==> src/rtl/seq_game_ctrl.sv <==
// Button-sequence game controller: records a pattern, plays it back on the LED,
// captures the player's repeat and scores it, all paced by one step timer.
module seq_game_ctrl #(
    parameter int STEPS    = 8,
    parameter int TICK_DIV = 50_000_000
) (
    input  logic                         CLK,
    input  logic                         RST_N,
    input  logic                         START,
    input  logic                         CLR,
    input  logic                         BTN,
    output logic                         LD,
    output logic [STEPS-1:0]             STEP_OH,
    output logic [STEPS-1:0]             PATTERN,
    output logic                         BUSY,
    output logic                         PASS,
    output logic                         FAIL,
    output logic [$clog2(STEPS+1)-1:0]   ERRORS,
    output logic [2:0]                   STATE_DBG
);

    localparam int TW = $clog2(TICK_DIV);
    localparam int SW = $clog2(STEPS);
    localparam int EW = $clog2(STEPS+1);

    typedef enum logic [2:0] {
        S_IDLE   = 3'd0,
        S_RECORD = 3'd1,
        S_PLAY   = 3'd2,
        S_ENTER  = 3'd3,
        S_CHECK  = 3'd4,
        S_RESULT = 3'd5
    } state_t;

    state_t            state_q;
    logic [TW-1:0]     timer_q;
    logic [SW-1:0]     step_q;
    logic [STEPS-1:0]  pattern_q;
    logic [STEPS-1:0]  entry_q;
    logic [EW-1:0]     errors_q;
    logic [EW-1:0]     errors_d;
    logic              pass_q;
    logic              fail_q;

    logic tick;
    logic last_step;
    logic stepping;

    assign tick      = (timer_q == TW'(TICK_DIV-1));
    assign last_step = (step_q == SW'(STEPS-1));
    assign stepping  = (state_q == S_RECORD) || (state_q == S_PLAY) || (state_q == S_ENTER);

    always_comb begin
        errors_d = '0;
        for (int i = 0; i < STEPS; i++) begin
            errors_d = errors_d + EW'(pattern_q[i] ^ entry_q[i]);
        end
    end

    // Each stepping phase runs STEPS ticks; the tick on the last step hands over
    // to the next phase with timer and step already back at zero.
    always_ff @(posedge CLK or negedge RST_N) begin
        if (!RST_N) begin
            state_q   <= S_IDLE;
            timer_q   <= '0;
            step_q    <= '0;
            pattern_q <= '0;
            entry_q   <= '0;
            errors_q  <= '0;
            pass_q    <= 1'b0;
            fail_q    <= 1'b0;
        end else if (CLR) begin
            state_q  <= S_IDLE;
            timer_q  <= '0;
            step_q   <= '0;
            errors_q <= '0;
            pass_q   <= 1'b0;
            fail_q   <= 1'b0;
        end else begin
            case (state_q)
                S_IDLE, S_RESULT: begin
                    if (START) begin
                        state_q   <= S_RECORD;
                        timer_q   <= '0;
                        step_q    <= '0;
                        pattern_q <= '0;
                        entry_q   <= '0;
                        errors_q  <= '0;
                        pass_q    <= 1'b0;
                        fail_q    <= 1'b0;
                    end
                end
                S_RECORD, S_PLAY, S_ENTER: begin
                    if (tick) begin
                        if (state_q == S_RECORD) pattern_q[step_q] <= BTN;
                        if (state_q == S_ENTER)  entry_q[step_q]   <= BTN;
                        timer_q <= '0;
                        if (last_step) begin
                            step_q <= '0;
                            case (state_q)
                                S_RECORD: state_q <= S_PLAY;
                                S_PLAY:   state_q <= S_ENTER;
                                default:  state_q <= S_CHECK;
                            endcase
                        end else begin
                            step_q <= step_q + SW'(1);
                        end
                    end else begin
                        timer_q <= timer_q + TW'(1);
                    end
                end
                S_CHECK: begin
                    errors_q <= errors_d;
                    pass_q   <= (pattern_q == entry_q);
                    fail_q   <= (pattern_q != entry_q);
                    state_q  <= S_RESULT;
                end
                default: state_q <= S_IDLE;
            endcase
        end
    end

    assign LD        = (state_q == S_PLAY) && pattern_q[step_q];
    assign STEP_OH   = stepping ? (STEPS'(1) << step_q) : '0;
    assign PATTERN   = pattern_q;
    assign BUSY      = stepping || (state_q == S_CHECK);
    assign PASS      = pass_q;
    assign FAIL      = fail_q;
    assign ERRORS    = errors_q;
    assign STATE_DBG = state_q;

endmodule

==> config.mk <==
export PLATFORM = ihp-sg13g2
export DESIGN_NAME = seq_game_ctrl
export DESIGN_NICKNAME = d
export VERILOG_FILES = /design/src/rtl/seq_game_ctrl.sv
export SDC_FILE = /design/constraint.sdc
export NUM_CORES = 1
export LEC_CHECK = 0
export ABC_AREA = 1
export BUFFER_PORTS_ARGS = -buffer_cell sg13g2_buf_2
export CORE_MARGIN = 25
export CORE_UTILIZATION = 54
export DETAILED_ROUTE_END_ITERATION = 7
export GPL_TIMING_DRIVEN = 0
export PLACE_DENSITY = 0.88
export SLEW_MARGIN = 40
export SYNTH_ARGS = -nofsm -noshare
export SYNTH_HDL_FRONTEND = slang
export SYNTH_SLANG_ARGS = --single-unit
export TNS_END_PERCENT = 100
==> constraint.sdc <==
create_clock -name CLK -period 1.7 [get_ports CLK]
set_clock_uncertainty 0.2 [all_clocks]
set_input_delay 0 -clock CLK [delete_from_list [all_inputs] [get_ports CLK]]
set_output_delay 0 -clock CLK [all_outputs]
set_load 0.01 [all_outputs]
==> results.py, run 1 <==
metrics = {
    "cells_and_area": {
        "area_delta_synth_final_pct": 29.6,
        "drive_gt1_share_pct": 29.5,
        "fin_nets": 575,
        "n_fill_cell": 407,
        "final_util_pct": 73.6,
        "design_area_sq_mm": 0.00740,
        "antenna_cells": 0,
    },
    "critical_path": {
        "worstPathMaxFanout": 3,
        "cp-start-kind": "register",
        "crit_type": "reg -> reg",
        "end_kind": "register",
        "required_ps": 1630,
        "arrival_ps": 1880,
        "reg2reg_depth": 15,
        "r2r_slack_ps": -250,
        "regToRegEndpoint": "timer_q[19]$_DFFE_PN0P_",
        "timing.rr.start": "timer_q[1]$_DFFE_PN0P_",
    },
    "hold_path": {
        "hold_class": "in -> async",
    },
    "place": {
        "preCtsSetupSlack_ps": -521,
        "dpl_cell_area_sq_mm": 0.00611,
        "gp_congestion": 0.495,
        "place_hpwl_um": 8460,
        "port_buffers": 31,
    },
    "sta": {
        "setup_violations": 38,
        "fmax_mhz": 512,
        "post-route-period-util_pct": 115,
        "worst_slack_ps": -255,
        "worst_pin_slew_ps": 429,
        "drv_fanout": 0,
        "relSlewSlack_pct": 82.9,
        "drv_slew": 0,
        "period_needed_ps": 1950,
        "hold_violations": 0,
        "rsz0062_at_grt": "yes",
    },
    "logic_synthesis": {
        "synth_top_area_share_pct": 46.3,
        "synth_compound_area_share_pct": 10.5,
        "synthFlopType": "dfrbpq_1",
        "syn_avg_cell_area_sq_um": 13.4,
        "syn-cell-area_sq_mm": 0.00571,
        "synthMuxAreaShare_pct": 0,
        "synthesis.nets": 430,
        "synth_common_cells": "nand2_1 (97), inv_1 (62), dfrbpq_1 (54)",
        "synth_simple_gate_area_share_pct": 33.2,
        "synth-xor-area-share_pct": 3.05,
        "ys_seq_area_share_pct": 46.3,
        "synth_comb_area_leader": "simple AND/OR/NAND/NOR gates",
        "synth_top_area_cell": "dfrbpq_1",
        "synthCells": 425,
        "synth.distinct_cells": 26,
        "yosysMostFrequentCell": "nand2_1",
        "ys_ff_latch": 54,
        "ys_warn_count": 1,
        "synthTopCellsByArea": "dfrbpq_1 (46%), nand2_1 (12%), o21ai_1 (6.8%)",
    },
    "run": {
        "max-cap-violations": 0,
    },
    "run_status": {
        "status": "complete, but fails checks",
        "violations": "negative setup slack",
    },
    "detailed_routing": {
        "drt_iter0_drc": 460,
        "route.detailed.drc": 0,
        "wl_per_cell_um": 25.1,
        "num_vias": 3591,
        "firstDrtPassIters": 5,
        "finalWirelength_um": 14300,
        "antenna_left": 0,
        "post_drt_via_cell_ratio": 6.30,
    },
    "die": {
        "taps": 0,
        "fp.dieH_um": 153,
        "fp-row-count": 26,
        "die_area_sq_mm": 0.0234,
        "core_sq_mm": 0.0100,
        "io_pins": 32,
        "initial_core_util_pct": 56.8,
        "dieWidth_um": 153,
    },
    "power_and_ir_drop": {
        "ir_drop_mv": 4.99,
        "p_seq_share_pct": 45.9,
        "swShare_pct": 35.0,
        "p_leak_nw": 221,
        "p_switching_mw": 1.52,
        "power.density_mw_per_mm2": 589,
        "combPwrFrac_pct": 42.9,
        "intPower_mw": 2.83,
        "p_clk_share_pct": 11.2,
    },
    "grt": {
        "grt_pass1_wl_um": 21000,
        "grt_overflow": 0,
        "track_usage_pct": 7.75,
        "antenna_found_initial": 0,
        "grt_pass1_vias": 3291,
        "grt_max_degree": 9,
    },
    "cts": {
        "ctsRootBufferMaster": "buf_4",
        "clk_path_buf_depth": 2,
        "clock_latency_ps": 240,
        "cts_tree": "built",
        "h-tree-depth": 3,
        "cts.sinks": 54,
        "cts_made_buffers": 9,
        "cts.clk_slew.worst_paths_ps": 50,
    },
}
==> routing by layer <==
layer	GRT usage (%)	routed length [um]
Metal4	0.982	1490
Metal3	10.2	5410
Metal2	21.2	7410
Metal5	0	1
==> cells in the final DEF, fill, tap and decap left out, types with 4 or more instances in the layout <==
| cell | count |
|---|---|
| nand2_1 | 58 |
| nor3_1 | 13 |
| a21oi_2 | 5 |
| nand2_2 | 44 |
| a21oi_1 | 8 |
| nor2_1 | 30 |
| xor2_1 | 4 |
| buf_4 | 12 |
| inv_2 | 12 |
| o21ai_1 | 43 |
| xnor2_1 | 8 |
| inv_1 | 54 |
| buf_1 | 82 |
| nor2_2 | 16 |
| nand3_1 | 26 |
| nor3_2 | 12 |
| nor2b_2 | 5 |
| buf_8 | 6 |
| nand4_1 | 7 |
| buf_2 | 42 |
| dfrbpq_1 | 46 |
| dfrbpq_2 | 8 |
==> area by class of cell <==
| cell class | instances | area, sq um | share of cell area, % |
|---|---|---|---|
| plain buffers | 2 | 21.8 | 0.294 |
| clock buffers | 9 | 131 | 1.77 |
| clock inverters | 2 | 10.9 | 0.147 |
| inverters | 67 | 425 | 5.74 |
| multi-input cells | 302 | 2960 | 40.0 |
| flip-flops and latches | 54 | 2660 | 36.0 |
| repair buffers | 134 | 1190 | 16.1 |
==> sequential cells by signal, indices dropped and copies added (netlist names) <==
register   flops
step_q         3
timer_q       26
PATTERN        8
STATE_DBG      3
ERRORS         4
FAIL           1
entry_q        8
PASS           1
==> power groups by stage <==
stage / clock network (mW) / logic (mW) / registers, mW
5_1_grt: 0.535 / 2.02 / 2.01
3_5_place_dp: 0 / 1.17 / 2.01
4_1_cts: 0.485 / 1.45 / 1.99
3_3_place_gp: 0 / 1.09 / 2.01
6_report: 0.488 / 1.87 / 2.00
2_1_floorplan: 0 / 0.803 / 2.00
==> worst max path at each step <==
| stage | from | to | slack [ps] |
|---|---|---|---|
| 6_report | timer_q[1]$_DFFE_PN0P_ | timer_q[19]$_DFFE_PN0P_ | -250 |
| 5_1_grt | timer_q[1]$_DFFE_PN0P_ | timer_q[25]$_DFFE_PN0P_ | -350 |
| 4_1_cts | timer_q[1]$_DFFE_PN0P_ | timer_q[20]$_DFFE_PN0P_ | -110 |
| 3_5_place_dp | timer_q[0]$_DFFE_PN0P_ | PATTERN[3]$_DFFE_PN0P_ | -520 |
| 3_3_place_gp | timer_q[0]$_DFFE_PN0P_ | PATTERN[3]$_DFFE_PN0P_ | -420 |
| 2_1_floorplan | timer_q[0]$_DFFE_PN0P_ | timer_q[20]$_DFFE_PN0P_ | -40 |
==> critical path, cell delays in order, from the launching register on <==
cell      delay, ps
dfrbpq_2        200
nand2_2          60
inv_2            40
nand4_1         160
nor2_2          110
nand2_2         100
nor2b_2         100
nor2b_2         150
nand2_2          70
nor2b_2          80
nand2_2          70
nor3_2          130
nand2_2          80
nor3_2          150
buf_2           130
nor3_2           30
==> timing repair <==
| action | 4_1_cts | 5_1_grt |
|---|---|---|
| setup endpoints to repair | 49 | 54 |
| hold buffers | 3 | 0 |
| endpoints found under the hold margin | 34 | 0 |
| resized for setup | 51 | 67 |
| pin swaps | 28 | 46 |
| setup buffers | 68 | 40 |
==> per-stage QoR <==
step	TNS, ps	cells	hold slack (ps)	power, mW
finish	-5560	570	89.9	4.36
global route	-9860	570	100	4.56
detailed placement	-14210	472	45.1	3.19
floorplan	-252	425	-103	2.81
global placement	-10930	456	44.0	3.10
CTS	-1570	551	72.7	3.93
==> cell families after synthesis <==
family | Yosys count
AND/OR/NAND/NOR | 227
buffers and inverters | 69
AO/OA/AOI/OAI | 63
flip-flops | 54
XOR/XNOR | 12
Power figures use the tool's default switching activity.
==> run 2: changes to the inputs <==
--- a/config.mk
+++ b/config.mk
@@ -11,7 +11,7 @@
 export CORE_UTILIZATION = 54
 export DETAILED_ROUTE_END_ITERATION = 7
 export GPL_TIMING_DRIVEN = 0
-export PLACE_DENSITY = 0.88
+export PLACE_DENSITY = 0.78
 export SLEW_MARGIN = 40
 export SYNTH_ARGS = -nofsm -noshare
 export SYNTH_HDL_FRONTEND = slang
==> results.py, run 2 (same netlist as run 1, synthesis figures left out) <==
metrics = {
    "run_status": {
        "status": "complete, but fails checks",
        "violations": "negative setup slack",
    },
    "cells_and_area": {
        "largest_reg_flops": 26,
        "area_delta_synth_final_pct": 32.3,
        "fin_nets": 593,
        "most-common-layout-cells": "buf_1 (93), nand2_1 (73), inv_1 (57)",
        "antenna_cells": 0,
        "final_util_pct": 75.2,
        "layout_commonest_cell": "buf_1",
        "largest-register": "timer_q",
        "drive_gt1_share_pct": 25.3,
        "n_fill_cell": 425,
    },
    "critical_path": {
        "worstPathMaxFanout": 8,
        "crit_type": "reg -> reg",
        "required_ps": 1610,
        "cp-start-kind": "register",
        "r2r_slack_ps": -230,
        "end_kind": "register",
        "arrival_ps": 1830,
    },
    "die": {
        "initial_core_util_pct": 56.8,
        "io_pins": 32,
        "dieWidth_um": 153,
        "fp.dieH_um": 153,
        "die_area_sq_mm": 0.0234,
        "fp-row-count": 26,
        "core_sq_mm": 0.0100,
        "taps": 0,
    },
    "sta": {
        "fmax_mhz": 519,
        "worst_slack_ps": -226,
        "setup_violations": 44,
        "worst_pin_slew_ps": 383,
        "drv_fanout": 0,
        "period_needed_ps": 1930,
        "drv_slew": 0,
        "rsz0062_at_grt": "yes",
        "relSlewSlack_pct": 84.7,
        "hold_violations": 0,
        "fin_hold_ws_ps": 100,
        "post-route-period-util_pct": 113,
    },
    "cts": {
        "cts.clk_slew.worst_paths_ps": 60,
        "cts_made_buffers": 9,
        "clock_latency_ps": 240,
        "clk_path_buf_depth": 2,
        "cts.sinks": 54,
        "h-tree-depth": 3,
        "cts_tree": "built",
        "ctsRootBufferMaster": "buf_4",
    },
    "grt": {
        "track_usage_pct": 7.89,
        "grt_overflow": 0,
        "grt_pass1_wl_um": 21400,
        "antenna_found_initial": 0,
        "grt_max_degree": 9,
        "grt_pass1_vias": 3374,
    },
    "detailed_routing": {
        "num_vias": 3723,
        "antenna_left": 0,
        "route.detailed.drc": 0,
        "drt_iter0_drc": 512,
        "firstDrtPassIters": 5,
        "finalWirelength_um": 14800,
        "wl_per_cell_um": 25.2,
        "post_drt_via_cell_ratio": 6.33,
    },
    "place": {
        "gp_congestion": 0.494,
        "port_buffers": 31,
        "place_hpwl_um": 8580,
    },
    "power_and_ir_drop": {
        "p_leak_nw": 208,
        "ir_drop_mv": 8.27,
        "power.density_mw_per_mm2": 576,
    },
    "run": {
        "max-cap-violations": 0,
    },
    "hold_path": {
        "hold_class": "reg -> reg",
    },
}
## run 2: cell count changes in the layout (fill, tap and decap cells not counted), sizes merged
| cell | delta |
|---|---|
| buf | +15 |
| dlygate4sd3 | +3 |
## run 2: path summary, 6_finish.rpt
| kind | startpoint | end | depth (start not counted) |
|---|---|---|---|
| worst max-delay path | timer_q[1]$_DFFE_PN0P_ | entry_q[0]$_DFFE_PN0P_ | 13 |
| max in group asynchronous | RST_N | ERRORS[2]$_DFFE_PN0P_ | 4 |
| min in group asynchronous | RST_N | PATTERN[1]$_DFFE_PN0P_ | 3 |
| worst min-delay path | ERRORS[0]$_DFFE_PN0P_ | ERRORS[0]$_DFFE_PN0P_ | 2 |
| worst min register to register | ERRORS[0]$_DFFE_PN0P_ | ERRORS[0]$_DFFE_PN0P_ | 2 |
| worst max register to register | timer_q[1]$_DFFE_PN0P_ | entry_q[0]$_DFFE_PN0P_ | 13 |
## run 2: what timing repair did
| action | 4_1_cts | 5_1_grt |
|---|---|---|
| hold buffers | 7 | 0 |
| resized for setup | 57 | 54 |
| setup buffers | 79 | 39 |
| setup endpoints to repair | 58 | 50 |
| pin swaps | 35 | 43 |
| endpoints found under the hold margin | 34 | 0 |
## run 2: routing by layer
metal	routed length, um	track usage, %	up-vias
Metal1	-	-	1741
Metal2	7580	21.3	1748
Metal3	5930	11.4	232
Metal4	1330	0.0770	2
Metal5	6	0	-
## run 2: stage by stage
stage	setup slack, ps	cell area, sq um	total power [mW]	instances	TNS (ps)
after floorplan	-44.7	5710	2.81	425	-252
after global placement	-435	5990	3.13	456	-12310
after detailed placement	-696	6100	3.21	471	-23740
after CTS	-151	7110	4.00	559	-2750
after global routing	-308	7550	4.58	588	-9680
final	-226	7550	4.35	588	-5360
## run 2: layout make-up
type	count	area, sq um	area share, %
Buffer	2	30.8	0.408
Clock buffer	9	131	1.73
Timing Repair Buffer	152	1390	18.4
Clock inverter	2	10.9	0.144
Multi-Input combinational cell	302	2880	38.2
Inverter	67	441	5.84
Sequential cell	54	2660	35.2
## run 2: report_power, final
part | switching, mW | total (mW) | internal (mW)
combinational | 1.10 | 1.85 | 0.749
clock | 0.290 | 0.490 | 0.199
sequential | 0.0983 | 2.01 | 1.91
## run 2: worst max-delay path, cell delays in order (launching register included)
cell,delay (ps)
dfrbpq_2,200
nand2_2,70
inv_2,40
nand4_1,140
nor2_2,90
nand2_2,100
nor4_2,210
a21o_1,170
nand3_1,120
buf_1,100
nor2b_2,80
buf_8,120
inv_8,40
o21ai_1,110
==> run 3: changes to the inputs <==
--- a/config.mk
+++ b/config.mk
@@ -8,10 +8,10 @@
 export ABC_AREA = 1
 export BUFFER_PORTS_ARGS = -buffer_cell sg13g2_buf_2
 export CORE_MARGIN = 25
-export CORE_UTILIZATION = 54
+export CORE_UTILIZATION = 35
 export DETAILED_ROUTE_END_ITERATION = 7
 export GPL_TIMING_DRIVEN = 0
-export PLACE_DENSITY = 0.78
+export PLACE_DENSITY = 0.54
 export SLEW_MARGIN = 40
 export SYNTH_ARGS = -nofsm -noshare
 export SYNTH_HDL_FRONTEND = slang
==> results.py, run 3 (same netlist as run 1, synthesis figures left out) <==
metrics = {
    "die": {
        "core_sq_mm": 0.0159,
        "fp-row-count": 33,
        "dieWidth_um": 178,
        "taps": 0,
        "initial_core_util_pct": 36.0,
        "fp.dieH_um": 178,
        "die_area_sq_mm": 0.0316,
        "io_pins": 32,
    },
    "critical_path": {
        "required_ps": 1610,
        "crit_type": "reg -> reg",
        "reg2reg_depth": 16,
        "arrival_ps": 1780,
        "cp-start-kind": "register",
        "worstPathMaxFanout": 3,
        "end_kind": "register",
    },
    "grt": {
        "track_usage_pct": 5.49,
        "grt_overflow": 0,
        "antenna_found_initial": 0,
        "grt_pass1_vias": 3175,
        "grt_max_degree": 9,
        "grt_pass1_wl_um": 19900,
    },
    "cts": {
        "cts.sinks": 54,
        "ctsRootBufferMaster": "buf_4",
        "h-tree-depth": 3,
        "cts_tree": "built",
        "cts.clk_slew.worst_paths_ps": 50,
        "clock_latency_ps": 230,
        "clk_path_buf_depth": 2,
        "cts_made_buffers": 9,
    },
    "place": {
        "gp_congestion": 0.501,
        "preCtsSetupSlack_ps": -635,
        "place_hpwl_um": 9050,
        "dpl_cell_area_sq_mm": 0.00611,
        "port_buffers": 31,
    },
    "cells_and_area": {
        "most-common-layout-cells": "buf_1 (74), nand2_1 (63), inv_1 (54)",
        "largest-register": "timer_q",
        "antenna_cells": 0,
        "fin_nets": 563,
        "largest_reg_flops": 26,
        "design_area_sq_mm": 0.00733,
        "drive_gt1_share_pct": 27.6,
        "layout_commonest_cell": "buf_1",
        "regArea_sq_mm": 0.00266,
        "area_delta_synth_final_pct": 28.4,
        "n_fill_cell": 993,
        "multi_input_area_sq_mm": 0.00291,
    },
    "detailed_routing": {
        "dr_wl_metal4_um": 517,
        "route.detailed.drc": 0,
        "routed.top_layer": "Metal5",
        "finalWirelength_um": 12700,
        "antenna_left": 0,
        "metal2_length_um": 6890,
        "wl_metal3_um": 5230,
        "num_vias": 3181,
        "post_drt_via_cell_ratio": 5.70,
        "drt_iter0_drc": 106,
        "firstDrtPassIters": 4,
        "wl_per_cell_um": 22.7,
    },
    "sta": {
        "fmax_mhz": 534,
        "fin_hold_ws_ps": 50.6,
        "worst_pin_slew_ps": 268,
        "setup_violations": 28,
        "hold_violations": 0,
        "rsz0062_at_grt": "yes",
        "worst_slack_ps": -172,
        "drv_fanout": 0,
        "drv_slew": 0,
        "period_needed_ps": 1870,
        "relSlewSlack_pct": 89.3,
        "post-route-period-util_pct": 110,
    },
    "power_and_ir_drop": {
        "ir_drop_mv": 11.7,
        "power_mw": 4.32,
        "power.density_mw_per_mm2": 590,
        "p_leak_nw": 562,
    },
    "run": {
        "max-cap-violations": 0,
    },
    "run_status": {
        "violations": "negative setup slack",
        "status": "complete, but fails checks",
    },
    "hold_path": {
        "hold_class": "in -> async",
    },
}
-- run 3: cell types whose count changed in the layout (fill, tap and decap cells not counted), moves of 2 or more --
cell	change
dlygate4sd3_1	-4
nand2_2	+10
buf_4	+2
inv_1	-3
nand2_1	-10
buf_2	-8
buf_1	-19
a21oi_1	+2
a21oi_2	-2
inv_2	+3
-- run 3: area by class of cell --
cell class	count	share of cell area, %
multi-input cells	302	39.8
flip-flops and latches	54	36.4
repair buffers	122	15.5
inverters	67	6.19
clock buffers	9	1.78
plain buffers	2	0.297
clock inverters	2	0.149
-- run 3: routing by layer --
metal	vias up	global-route usage, %
Metal1	1685	-
Metal2	1404	14.3
Metal3	87	8.18
Metal4	5	0.187
Metal5	-	0
-- run 3: critical path, stage by stage, from the launching register on --
cell      delay, ps
dfrbpq_2        200
nand2_2          60
inv_2            30
nand4_1          80
buf_2           110
nor2_2           70
nand2_2          90
nor2b_2         100
buf_1           100
nand4_1         110
nand3b_1        160
nor2_2           80
buf_1            90
nand2_2          50
nor3_2           90
nor2_1           60
nor3_2           70
-- run 3: stage by stage --
step / instances / utilization (%) / TNS (ps)
2_1_floorplan: 425 / - / -252
3_3_place_gp: 456 / 37.7 / -14360
3_5_place_dp: 472 / 38.5 / -21960
4_1_cts: 540 / 43.7 / -2250
5_1_grt: 558 / 46.2 / -8000
6_report: 558 / 46.2 / -2700
-- run 3: power breakdown --
| group | switching, mW | internal [mW] |
|---|---|---|
| combinational | 1.07 | 0.773 |
| sequential | 0.0840 | 1.91 |
| clock | 0.278 | 0.199 |
-- run 3: repair_timing --
| action | in CTS | in global routing |
|---|---|---|
| setup buffers | 62 | 29 |
| gates resized for setup | 57 | 56 |
| pin swaps | 33 | 34 |
| hold endpoints to repair | 34 | 0 |
| cloned | 0 | 0 |
| setup endpoints to repair | 57 | 51 |
| hold buffers | 2 | 0 |
-- run 3: worst paths after layout --
path | from | end | slack (ps)
max | timer_q[0]$_DFFE_PN0P_ | timer_q[18]$_DFFE_PN0P_ | -170
min | RST_N | STATE_DBG[0]$_DFFE_PN0P_ | 50
max reg2reg | timer_q[0]$_DFFE_PN0P_ | timer_q[18]$_DFFE_PN0P_ | -170
min reg2reg | ERRORS[1]$_DFFE_PN0P_ | ERRORS[1]$_DFFE_PN0P_ | 100
max in group asynchronous | RST_N | PATTERN[2]$_DFFE_PN0P_ | 890
min in group CLK | START | ERRORS[3]$_DFFE_PN0P_ | 50
